==> src/rtl/uid_cmd_engine.sv <==
// Byte-stream command engine: assembles command frames from UART bytes and runs
// check/add/delete/clear against a UID table, returning one status byte per frame.
module uid_cmd_engine #(
  parameter int unsigned UID_BYTES      = 4,
  parameter int unsigned DEPTH          = 16,
  parameter int unsigned TIMEOUT_CYCLES = 1000000
) (
  input  logic                         clk,
  input  logic                         rst_n,
  input  logic [7:0]                   rx_data,
  input  logic                         rx_valid,
  output logic [7:0]                   rep_data,
  output logic                         rep_valid,
  input  logic                         rep_ready,
  output logic                         busy,
  output logic [$clog2(DEPTH+1)-1:0]   entry_count,
  output logic                         drop_pulse
);

  localparam int unsigned UID_W = UID_BYTES * 8;
  localparam int unsigned IW    = $clog2(DEPTH);
  localparam int unsigned CW    = $clog2(DEPTH + 1);
  localparam int unsigned BW    = $clog2(UID_BYTES) + 1;
  localparam int unsigned TW    = $clog2(TIMEOUT_CYCLES + 1);

  localparam logic [7:0] CMD_CHECK  = 8'hA1;
  localparam logic [7:0] CMD_ADD    = 8'hB2;
  localparam logic [7:0] CMD_DELETE = 8'hC3;
  localparam logic [7:0] CMD_CLEAR  = 8'hD4;

  typedef enum logic [2:0] {IDLE, RX_UID, SEARCH, EXEC, REPLY} state_t;

  state_t             state, state_nxt;
  logic [7:0]         cmd;
  logic [UID_W-1:0]   uid;
  logic [BW-1:0]      bcnt;
  logic [TW-1:0]      tcnt;
  logic [IW-1:0]      idx;
  logic               hit, free_found;
  logic [IW-1:0]      hit_idx, free_idx;
  logic [7:0]         rep_reg;
  logic [DEPTH-1:0]   valid;
  logic [UID_W-1:0]   uid_mem [DEPTH];

  logic last_byte, timed_out, known_uid_cmd, add_ok;

  assign last_byte     = rx_valid && (bcnt == BW'(UID_BYTES - 1));
  assign timed_out     = !rx_valid && (tcnt == TW'(TIMEOUT_CYCLES - 1));
  assign known_uid_cmd = (rx_data == CMD_CHECK) || (rx_data == CMD_ADD) || (rx_data == CMD_DELETE);
  assign add_ok        = (cmd == CMD_ADD) && !hit && free_found;

  always_ff @(posedge clk or negedge rst_n) begin
    if (!rst_n) state <= IDLE;
    else        state <= state_nxt;
  end

  always_comb begin
    state_nxt = state;
    case (state)
      IDLE: if (rx_valid) begin
        if (known_uid_cmd)           state_nxt = RX_UID;
        else if (rx_data == CMD_CLEAR) state_nxt = EXEC;
        else                         state_nxt = REPLY;
      end
      RX_UID: begin
        if (last_byte)      state_nxt = SEARCH;
        else if (timed_out) state_nxt = REPLY;
      end
      SEARCH:  if (idx == IW'(DEPTH - 1)) state_nxt = EXEC;
      EXEC:    state_nxt = REPLY;
      REPLY:   if (rep_ready) state_nxt = IDLE;
      default: state_nxt = IDLE;
    endcase
  end

  always_comb begin
    rep_valid  = (state == REPLY);
    busy       = (state != IDLE);
    drop_pulse = rx_valid && ((state == SEARCH) || (state == EXEC) || (state == REPLY));
    rep_data   = rep_reg;
  end

  always_ff @(posedge clk or negedge rst_n) begin
    if (!rst_n) begin
      cmd         <= '0;
      uid         <= '0;
      bcnt        <= '0;
      tcnt        <= '0;
      idx         <= '0;
      hit         <= 1'b0;
      free_found  <= 1'b0;
      hit_idx     <= '0;
      free_idx    <= '0;
      rep_reg     <= '0;
      valid       <= '0;
      entry_count <= '0;
    end else begin
      case (state)
        IDLE: if (rx_valid) begin
          cmd  <= rx_data;
          bcnt <= '0;
          tcnt <= '0;
          if (!known_uid_cmd && rx_data != CMD_CLEAR) rep_reg <= 8'hE1;
        end
        RX_UID: begin
          if (rx_valid) begin
            uid  <= (uid << 8) | UID_W'(rx_data);
            bcnt <= bcnt + 1'b1;
            tcnt <= '0;
            if (last_byte) begin
              idx        <= '0;
              hit        <= 1'b0;
              free_found <= 1'b0;
            end
          end else if (timed_out) begin
            rep_reg <= 8'hE0;
          end else begin
            tcnt <= tcnt + 1'b1;
          end
        end
        SEARCH: begin
          // First valid match and lowest invalid slot are both latched during the single pass.
          if (!hit && valid[idx] && uid_mem[idx] == uid) begin
            hit     <= 1'b1;
            hit_idx <= idx;
          end
          if (!free_found && !valid[idx]) begin
            free_found <= 1'b1;
            free_idx   <= idx;
          end
          idx <= idx + 1'b1;
        end
        EXEC: begin
          case (cmd)
            CMD_CHECK: rep_reg <= hit ? 8'h01 : 8'h00;
            CMD_ADD: begin
              if (hit)             rep_reg <= 8'hEE;
              else if (free_found) begin
                rep_reg          <= 8'h02;
                valid[free_idx]  <= 1'b1;
                entry_count      <= entry_count + 1'b1;
              end else             rep_reg <= 8'hEF;
            end
            CMD_DELETE: begin
              if (hit) begin
                rep_reg         <= 8'h03;
                valid[hit_idx]  <= 1'b0;
                entry_count     <= entry_count - 1'b1;
              end else rep_reg <= 8'hED;
            end
            default: begin
              rep_reg     <= 8'h04;
              valid       <= '0;
              entry_count <= '0;
            end
          endcase
        end
        default: ;
      endcase
    end
  end

  always_ff @(posedge clk) begin
    if (state == EXEC && add_ok) uid_mem[free_idx] <= uid;
  end

endmodule

==> config.mk <==
export PLATFORM = ihp-sg13g2
export DESIGN_NAME = uid_cmd_engine
export DESIGN_NICKNAME = d
export VERILOG_FILES = /design/src/rtl/uid_cmd_engine.sv
export SDC_FILE = /design/constraint.sdc
export NUM_CORES = 1
export LEC_CHECK = 0
export BUFFER_PORTS_ARGS = -buffer_cell sg13g2_buf_2
export CAP_MARGIN = 25
export CORE_ASPECT_RATIO = 1.4
export CORE_MARGIN = 25
export CORE_UTILIZATION = 55
export CTS_BUF_LIST = sg13g2_buf_8
export CTS_CLUSTER_DIAMETER = 150
export DETAILED_ROUTE_END_ITERATION = 16
export GPL_TIMING_DRIVEN = 0
export PLACE_DENSITY = 0.83
export SETUP_SLACK_MARGIN = 0.1
export SLEW_MARGIN = 20
export SYNTH_ARGS = -nofsm -noshare
export SYNTH_HDL_FRONTEND = slang
export SYNTH_SLANG_ARGS = --single-unit
==> constraint.sdc <==
create_clock -name clk -period 2.05 [get_ports clk]
set_input_delay 0.205 -clock clk [delete_from_list [all_inputs] [get_ports clk]]
set_output_delay 0.205 -clock clk [all_outputs]
set_load 0.01 [all_outputs]
==> results.cfg, run 1 <==
[timing]
finalClockSkew_ns = 0.0161
finalHoldViolations = 0
finalSetupViolCount = 28
drv_fanout = 1
min_period_ns = 2.80
min_period_over_period_pct = 137
setup_ws_ns = -0.754
timing.fmax_mhz = 357
rsz0062_at_grt = true
slew_violations = 0
relSlewSlack_pct = 80.9
tightest_slew_ns = 0.480

[yosys]
synthCells = 2300
post_synth_main_area_contributors = dfrbpq_1, mux2_1, mux4_1
avgSynthCellArea_um2 = 23.7
yosys_most_used_dff = dfrbpq_1
syn_area_mm2 = 0.0546
yosys_warnings = 1
yosysUniqueCellTypes = 39
yosys.area.top_type = dfrbpq_1
ys_ff_latch = 618
synth-seq-area-share_pct = 55.5
netlist.area_leader.share_pct = 55.5

[floorplanning]
die_w_um = 316
placeableCoreArea_mm2 = 0.0983
start_util_pct = 55.5
tap_cells = 0
fp.dieArea_mm2 = 0.134
ioPinCount = 28
die_h_um = 423
fp-row-count = 98

[clocking]
htree_levels = 4
clk_latency_ns = 0.38
clock_path_buffers = 3
cts_tree = built
numCtsBuffers = 95
clockRootBuffer = buf_8
clk_pin_slew_ns = 0.04
clock-sinks = 618

[pwr]
leakage_uw = 2.50
power.density_mw_per_mm2 = 383
power_uw = 27300
ir_drop_mv = 4.14

[run]
maxCapViolCount = 0

[placement]
dp_cells = 3042
hpwl_um = 103000
place.gp.congestion = 0.493
placed_area_mm2 = 0.0600
io_buffers = 23
place_ws_ns = -2.18

[global_routing]
globalRoutemetal3Util_pct = 18.6
grtUsagemetal2_pct = 33.4
grt_pass1_vias = 21800
grtUsageTotal_pct = 13.5
overflow = 0
use_metal4_pct = 3.90
grt_pass1_wl_um = 197000
busiest_layer = Metal2
antenna_found_initial = 0
grt_max_degree = 17

[route]
ant_nets = 0
vias = 25200
drc = 0
dr.pass1.iters = 5
drt-total-wl_um = 170000
drtIter0Drc = 2739
drt-vias-per-instance = 7.50
wl_per_cell_um = 50.7

[finish]
post-route-util_pct = 72.4
syn2layout_area_growth_pct = 30.4
final_nets = 3368
fill_cells = 3241
multi_input_area_mm2 = 0.0210
finalInstanceArea_mm2 = 0.0712
layout_commonest_cell = dfrbpq_1
seq_area_mm2 = 0.0303
stdcell_count = 3357
antenna_cells = 0
layout_common_cells = dfrbpq_1, mux2_1, tiehi
drive_gt1_share_pct = 17.8

[setup_path]
cp.arrival_ns = 3.05
end_kind = flop
crit_required_ns = 2.30
crit_fanout = 8
critPathLaunchType = flop
path_class = reg2reg

[run_status]
violations = max-fanout violations, negative setup slack
status = finished with violations

[hold_path]
hp-class = in2reg
[cell usage after synthesis, types with 4 or more instances]
cell      count
a21o_1       11
a21oi_1      68
a221oi_1     25
a22oi_1      27
and2_1       16
and4_1        4
buf_1       109
buf_16        7
buf_2        53
buf_4        56
buf_8        37
dfrbpq_1    618
inv_1        57
inv_2         4
mux2_1      574
mux4_1       93
nand2_1      76
nand2b_1     70
nand3_1      27
nand3b_1      9
nand4_1      12
nor2_1       77
nor2b_1      13
nor3_1       22
nor3_2        5
nor4_1        8
nor4_2        4
o21ai_1     139
or2_1        11
or3_1         7
xnor2_1      24
xor2_1       26
[timing repair]
item | in CTS | in global routing
setup buffers | 70 | 143
pin swaps | 35 | 35
endpoints found under the hold margin | 3 | 3
endpoints found under the setup margin | 423 | 429
hold buffers | 2 | 2
cloned | 0 | 0
resized for setup | 423 | 312
[critical path, cell delays in order, from the launching register on]
cell and delay, ns:
dfrbpq_1 0.19, buf_8 0.09, buf_16 0.08, buf_16 0.08, inv_2 0.07, buf_4 0.13, buf_1 0.29, a21oi_1 0.19
mux4_1 0.25, o21ai_1 0.20, xnor2_1 0.17, nand4_1 0.29, nor4_2 0.31, buf_8 0.16, mux2_1 0.17
[cell type report]
type	count	area share [%]
buffer	262	7.60
clock buffer	97	3.21
clock inverter	1	0.0255
inverter	61	0.482
multi-input combinational	1357	29.6
sequential	618	42.5
tie	513	5.23
timing repair buffer	448	11.3
[state kept, by name, indices dropped and copies added, names as in the netlist]
| register | count |
|---|---|
| cmd | 8 |
| rep_data | 5 |
| uid | 32 |
| state | 3 |
| entry_count | 5 |
| idx | 4 |
| valid | 16 |
| free_idx | 4 |
| bcnt | 3 |
| free_found | 1 |
| uid_mem | 512 |
| hit_idx | 4 |
| hit | 1 |
| tcnt | 20 |
[per-layer routing]
layer / part of all wire, % / vias to the layer above / routed length, um
Metal1: - / 10400 / -
Metal2: 44 / 12200 / 75400
Metal3: 36 / 2465 / 61300
Metal4: 19 / 114 / 32600
Metal5: 0.52 / - / 878
[per-stage QoR]
step                      hold slack, ns  setup TNS [ns]
after detailed placement           0.277         -101.34
after CTS                        0.00142           -1.44
after floorplan                    0.259               0
final                             0.0585           -9.59
after global routing            0.000711          -21.45
after global placement             0.272           -2.53
[cell families (layout without fill, tap and decap cells)]
| family | count (synthesis) | count (layout) | synth area share [%] |
|---|---|---|---|
| buf+inv | 323 | 869 | 6.62 |
| other cells | 2 | 513 | 0.0266 |
| simple gates | 370 | 370 | 6.06 |
| mux | 667 | 667 | 25.6 |
| xor+xnor | 50 | 50 | 1.33 |
| flops | 618 | 618 | 55.5 |
| compound gates | 270 | 270 | 4.90 |
[path summary, 6_finish.rpt]
kind                       startpoint  depth (start not counted)          to  slack [ns]
min reg2reg                  valid[3]                          2    valid[3]        0.29
min in group asynchronous       rst_n                          2     uid[29]        0.32
max reg2reg                    idx[2]                         14  hit_idx[2]       -0.75
max                            idx[2]                         14  hit_idx[2]       -0.75
max in group asynchronous       rst_n                          5    tcnt[11]        0.83
min                        rx_data[5]                          2      uid[5]        0.06
[power breakdown]
| group | switching, uW | internal (uW) |
|---|---|---|
| Sequential | 36.8 | 16400 |
| Combinational | 2110 | 1970 |
| Clock | 3270 | 3500 |
| Total | 5420 | 21900 |
No activity file was read; power rests on OpenSTA's default activity.
==> run 2: changes to the inputs <==
--- a/config.mk
+++ b/config.mk
@@ -9,12 +9,12 @@
 export CAP_MARGIN = 25
 export CORE_ASPECT_RATIO = 1.4
 export CORE_MARGIN = 25
-export CORE_UTILIZATION = 55
+export CORE_UTILIZATION = 44
 export CTS_BUF_LIST = sg13g2_buf_8
 export CTS_CLUSTER_DIAMETER = 150
 export DETAILED_ROUTE_END_ITERATION = 16
 export GPL_TIMING_DRIVEN = 0
-export PLACE_DENSITY = 0.83
+export PLACE_DENSITY = 0.7
 export SETUP_SLACK_MARGIN = 0.1
 export SLEW_MARGIN = 20
 export SYNTH_ARGS = -nofsm -noshare
==> results.cfg, run 2 (synthesis gave the netlist of run 1 again) <==
[timing]
tightest_slew_ns = 0.478
rsz0062_at_grt = true
finalHoldViolations = 0
slew_violations = 0
finalSetupViolCount = 89
timing.fmax_mhz = 389
drv_fanout = 1
finalClockSkew_ns = 0.0226
relSlewSlack_pct = 80.9
setup_ws_ns = -0.519
min_period_over_period_pct = 125
min_period_ns = 2.57

[setup_path]
cp.arrival_ns = 2.82
critPathLaunchType = flop
critPathBufInv = 9
crit_required_ns = 2.30
cp_top_family = buffers and inverters
end_kind = flop
crit_fanout = 8
cpPeakStageDelay_ns = 0.20
worstPathCellList = buf_8 > buf_16 > buf_16 > buf_8 > buf_16 > buf_8 > buf_8 > a221oi_1 > a21oi_2 > o21ai_1 > xnor2_1 > and4_1 > nand4_1 > buf_2 > nor4_2 > buf_8 > mux2_1
slowest_stage = nor4_2
cp_common_cell = buf_8
path_class = reg2reg

[pwr]
leakage_uw = 3.89
power.density_mw_per_mm2 = 379
ir_drop_mv = 6.87
power_uw = 27200

[finish]
final_nets = 3380
antenna_cells = 0
drive_gt1_share_pct = 16.9
stdcell_count = 3369
reg.largest.list = uid_mem x512, uid x32, tcnt x20
max_flop_register = uid_mem
layout_commonest_cell = dfrbpq_1
layout_common_cells = dfrbpq_1, mux2_1, tiehi
largest_reg_flops = 512
finalInstanceArea_mm2 = 0.0717
syn2layout_area_growth_pct = 31.4

[route]
drt-vias-per-instance = 6.92
drc = 0
dr.pass1.iters = 7
drtIter0Drc = 2521
ant_nets = 0
wl_per_cell_um = 46.9
vias = 23300
drt-total-wl_um = 158000

[floorplanning]
ioPinCount = 28
start_util_pct = 44.6
fp.dieArea_mm2 = 0.162
die_w_um = 348
placeableCoreArea_mm2 = 0.122
fp-row-count = 109
die_h_um = 467
tap_cells = 0

[global_routing]
grt_max_degree = 17
antenna_found_initial = 0
grtUsageTotal_pct = 11.4
overflow = 0
grt_pass1_wl_um = 201000
grt_pass1_vias = 21700

[clocking]
clk_latency_ns = 0.38
htree_levels = 4
clk_pin_slew_ns = 0.03
clockRootBuffer = buf_8
cts_tree = built
clock-sinks = 618
numCtsBuffers = 95
clock_path_buffers = 3

[run]
maxCapViolCount = 0

[placement]
io_buffers = 23
placed_area_mm2 = 0.0600
hpwl_um = 110000
dp_cells = 3044
place.gp.congestion = 0.476

[run_status]
violations = max-fanout violations, negative setup slack
status = finished with violations

[hold_path]
hp-class = in2reg
## run 2: cell types whose count changed in the layout (fill, tap and decap cells not counted), moves of 3 or more
| cell | previous run | this run |
|---|---|---|
| buf_1 | 306 | 310 |
| nor2_1 | 58 | 62 |
| buf_16 | 154 | 173 |
| buf_2 | 91 | 77 |
| nor3_2 | 12 | 8 |
| buf_8 | 222 | 209 |
| a21oi_2 | 27 | 5 |
| inv_2 | 6 | 3 |
| a21oi_1 | 41 | 63 |
| nor3_1 | 15 | 19 |
| buf_4 | 30 | 48 |
| nor2_2 | 21 | 17 |
## run 2: final cells by class
class                      instances  area [um2]
timing repair buffer             461        8910
sequential                       618       30300
clock inverter                     1        18.1
buffer                           261        5260
clock buffer                      97        2290
fill                            5603       50700
inverter                          61         343
multi-input combinational       1357       20900
tie                              513        3720
## run 2: power breakdown
group | switching (uW) | internal [uW] | total (uW)
combinational | 2020 | 2010 | 4030
clock | 3200 | 3490 | 6700
sequential | 31.1 | 16400 | 16400
## run 2: through the flow
stage | setup WS [ns] | hold slack (ns) | setup TNS [ns] | util, %
after global placement | -0.807 | 0.272 | -4.56 | 47.8
after CTS | -0.342 | 0.0195 | -1.66 | 54.7
after global routing | -0.626 | 0.000367 | -29.02 | 58.6
after detailed placement | -2.47 | 0.278 | -135.98 | 49.0
after floorplan | 0.212 | 0.259 | 0 | -
final | -0.519 | 0.0637 | -6.32 | 58.6
## run 2: path summary, 6_finish.rpt
kind / from / endpoint / slack [ns] / depth (start not counted)
max: idx[2] / hit_idx[0] / -0.52 / 17
min: rx_data[7] / cmd[7] / 0.06 / 2
max reg2reg: idx[2] / hit_idx[0] / -0.52 / 17
min reg2reg: valid[15] / valid[15] / 0.29 / 2
max in group asynchronous: rst_n / tcnt[11] / 0.73 / 7
min in group asynchronous: rst_n / uid[30] / 0.27 / 2
## run 2: layer usage
layer | routed length, um | share of wire [%] | GRT usage [%] | vias to the layer above
Metal1 | - | - | - | 10400
Metal2 | 77700 | 49 | 29.5 | 11300
Metal3 | 57300 | 36 | 15.7 | 1579
Metal4 | 21900 | 14 | 2.24 | 96
Metal5 | 897 | 0.57 | 0 | -
## run 2: timing repair
item,in CTS,in global routing
hold endpoints to repair,1,1
cloned,0,0
resized for setup,464,247
setup buffers,81,145
hold buffers,1,1
pin swaps,33,31
endpoints found under the setup margin,439,488
==> run 3: changes to the inputs <==
--- a/config.mk
+++ b/config.mk
@@ -5,7 +5,7 @@
 export SDC_FILE = /design/constraint.sdc
 export NUM_CORES = 1
 export LEC_CHECK = 0
-export BUFFER_PORTS_ARGS = -buffer_cell sg13g2_buf_2
+export BUFFER_PORTS_ARGS = -buffer_cell sg13g2_buf_4
 export CAP_MARGIN = 25
 export CORE_ASPECT_RATIO = 1.4
 export CORE_MARGIN = 25
==> results.cfg, run 3 (synthesis gave the netlist of run 1 again) <==
[pwr]
power.switching_uw = 5340
p_comb_share_pct = 15.2
power_uw = 27300
sw_frac_of_total_pct = 19.6
power.density_mw_per_mm2 = 373
pwr-share-clk_pct = 24.6
leakage_uw = 3.84
p_int_uw = 22000
power_frac_seq_pct = 60.1
ir_drop_mv = 7.44

[route]
wl_per_cell_um = 47.4
dr.pass1.iters = 5
drt-vias-per-instance = 7.00
drtIter0Drc = 2671
ant_nets = 0
vias = 23800
drt-total-wl_um = 161000
drc = 0

[timing]
relSlewSlack_pct = 81.9
timing.fmax_mhz = 376
min_period_ns = 2.66
tns_ns = -20.67
drv_fanout = 1
tightest_slew_ns = 0.454
slew_violations = 0
finalHoldViolations = 0
finalSetupViolCount = 229
min_period_over_period_pct = 130
setup_ws_ns = -0.607
rsz0062_at_grt = true
finalClockSkew_ns = 0.0175

[global_routing]
antenna_found_initial = 1
grt_max_degree = 17
grtUsageTotal_pct = 11.4
grt_pass1_vias = 21700
overflow = 0
grt_pass1_wl_um = 200000

[placement]
io_buffers = 23
hpwl_um = 109000
place.gp.congestion = 0.478
place_ws_ns = -2.48

[setup_path]
r2r_slack_ns = -0.61
path_class = reg2reg
worstPathCellList = buf_8 > buf_1 > nor2b_2 > buf_8 > buf_16 > buf_2 > nand3_1 > nand4_1 > nand4_1 > xor2_1 > nor4_2 > nand4_1 > nor4_2 > buf_8 > mux2_1
reg2reg_from = idx[1]
end_kind = flop
cp.arrival_ns = 2.90
cp-startpoint = idx[1]
crit_fanout = 8
cpPeakStageDelay_ns = 0.26
crit_required_ns = 2.30
slowest_stage = xor2_1
critPathLaunchType = flop

[clocking]
clock-sinks = 618
cts_tree = built
clk_pin_slew_ns = 0.04
htree_levels = 4
numCtsBuffers = 95
clockRootBuffer = buf_8
clk_latency_ns = 0.38
clock_path_buffers = 3

[finish]
layout_commonest_cell = dfrbpq_1
largest_reg_flops = 512
post-route-util_pct = 59.9
antenna_cells = 0
reg.largest.list = uid_mem x512, uid x32, tcnt x20
final_nets = 3414
max_flop_register = uid_mem
syn2layout_area_growth_pct = 34.4
layout_common_cells = dfrbpq_1, mux2_1, tiehi
drive_gt1_share_pct = 18.2

[floorplanning]
die_w_um = 348
fp-row-count = 109
fp.dieArea_mm2 = 0.162
ioPinCount = 28
tap_cells = 0
die_h_um = 467
start_util_pct = 44.6
placeableCoreArea_mm2 = 0.122

[hold_path]
hp-class = in2async

[run]
maxCapViolCount = 0

[run_status]
status = finished with violations
violations = max-fanout violations, negative setup slack
run 3: cell count changes in the layout (fill, tap and decap cells not counted), moves of 4 or more:
cell | previous run | this run
buf_16 | 173 | 202
dlygate4sd3_1 | 2 | 6
buf_8 | 209 | 214
a21oi_2 | 5 | 33
buf_4 | 48 | 58
buf_1 | 310 | 320
a21oi_1 | 63 | 35
buf_2 | 77 | 53
run 3: layout make-up:
type / instances / area, um2
Fill cell: 5443 / 49100
Sequential cell: 618 / 30300
Multi-Input combinational cell: 1357 / 21000
Timing Repair Buffer: 494 / 9810
Buffer: 262 / 5850
Tie cell: 513 / 3720
Clock buffer: 97 / 2290
Inverter: 61 / 343
Clock inverter: 1 / 18.1
run 3: per-layer routing:
layer	track usage, %	wire length, um	vias to the layer above
Metal5	0	834	-
Metal4	2.35	23800	91
Metal3	15.6	57700	1819
Metal2	29.1	79200	11400
Metal1	-	-	10500
run 3: power by group through the flow:
stage	sequential, uW	combinational (uW)	clock, uW
after CTS	16400	3900	6550
after detailed placement	16600	3110	0
final	16400	4160	6740
after global routing	16400	4270	7070
after floorplan	16600	1910	0
after global placement	16600	2820	0
run 3: stage by stage:
stage | cells | hold WS (ns) | area [um2]
after floorplan | 2811 | 0.259 | 58300
after global placement | 2834 | 0.272 | 58600
after detailed placement | 3042 | 0.281 | 60100
after CTS | 3238 | 0.00143 | 67100
after global routing | 3403 | 0.0170 | 73300
final | 3403 | 0.0576 | 73300
run 3: path summary, 6_finish.rpt:
| kind | end | cells after the start |
|---|---|---|
| worst max-delay path | hit_idx[0] | 15 |
| worst min-delay path | uid[30] | 1 |
| worst max register to register | hit_idx[0] | 15 |
| worst min register to register | valid[0] | 2 |
| max in group asynchronous | tcnt[14] | 6 |
| min in group clk | uid[1] | 3 |
run 3: repair_timing:
item                                   in CTS  in global routing
hold buffers                                1                  5
gates resized for setup                   473                342
pin swaps                                  41                 25
endpoints found under the hold margin       1                  9
setup buffers                              97                160
setup endpoints to repair                 464                534
run 3: worst max-delay path, delay by kind of cell (launching register included):
family | cells | cell delay [ns]
mux | 1 | 0.16
simple gates | 7 | 1.24
xor+xnor | 1 | 0.26
buf+inv | 6 | 0.65
flops | 1 | 0.19
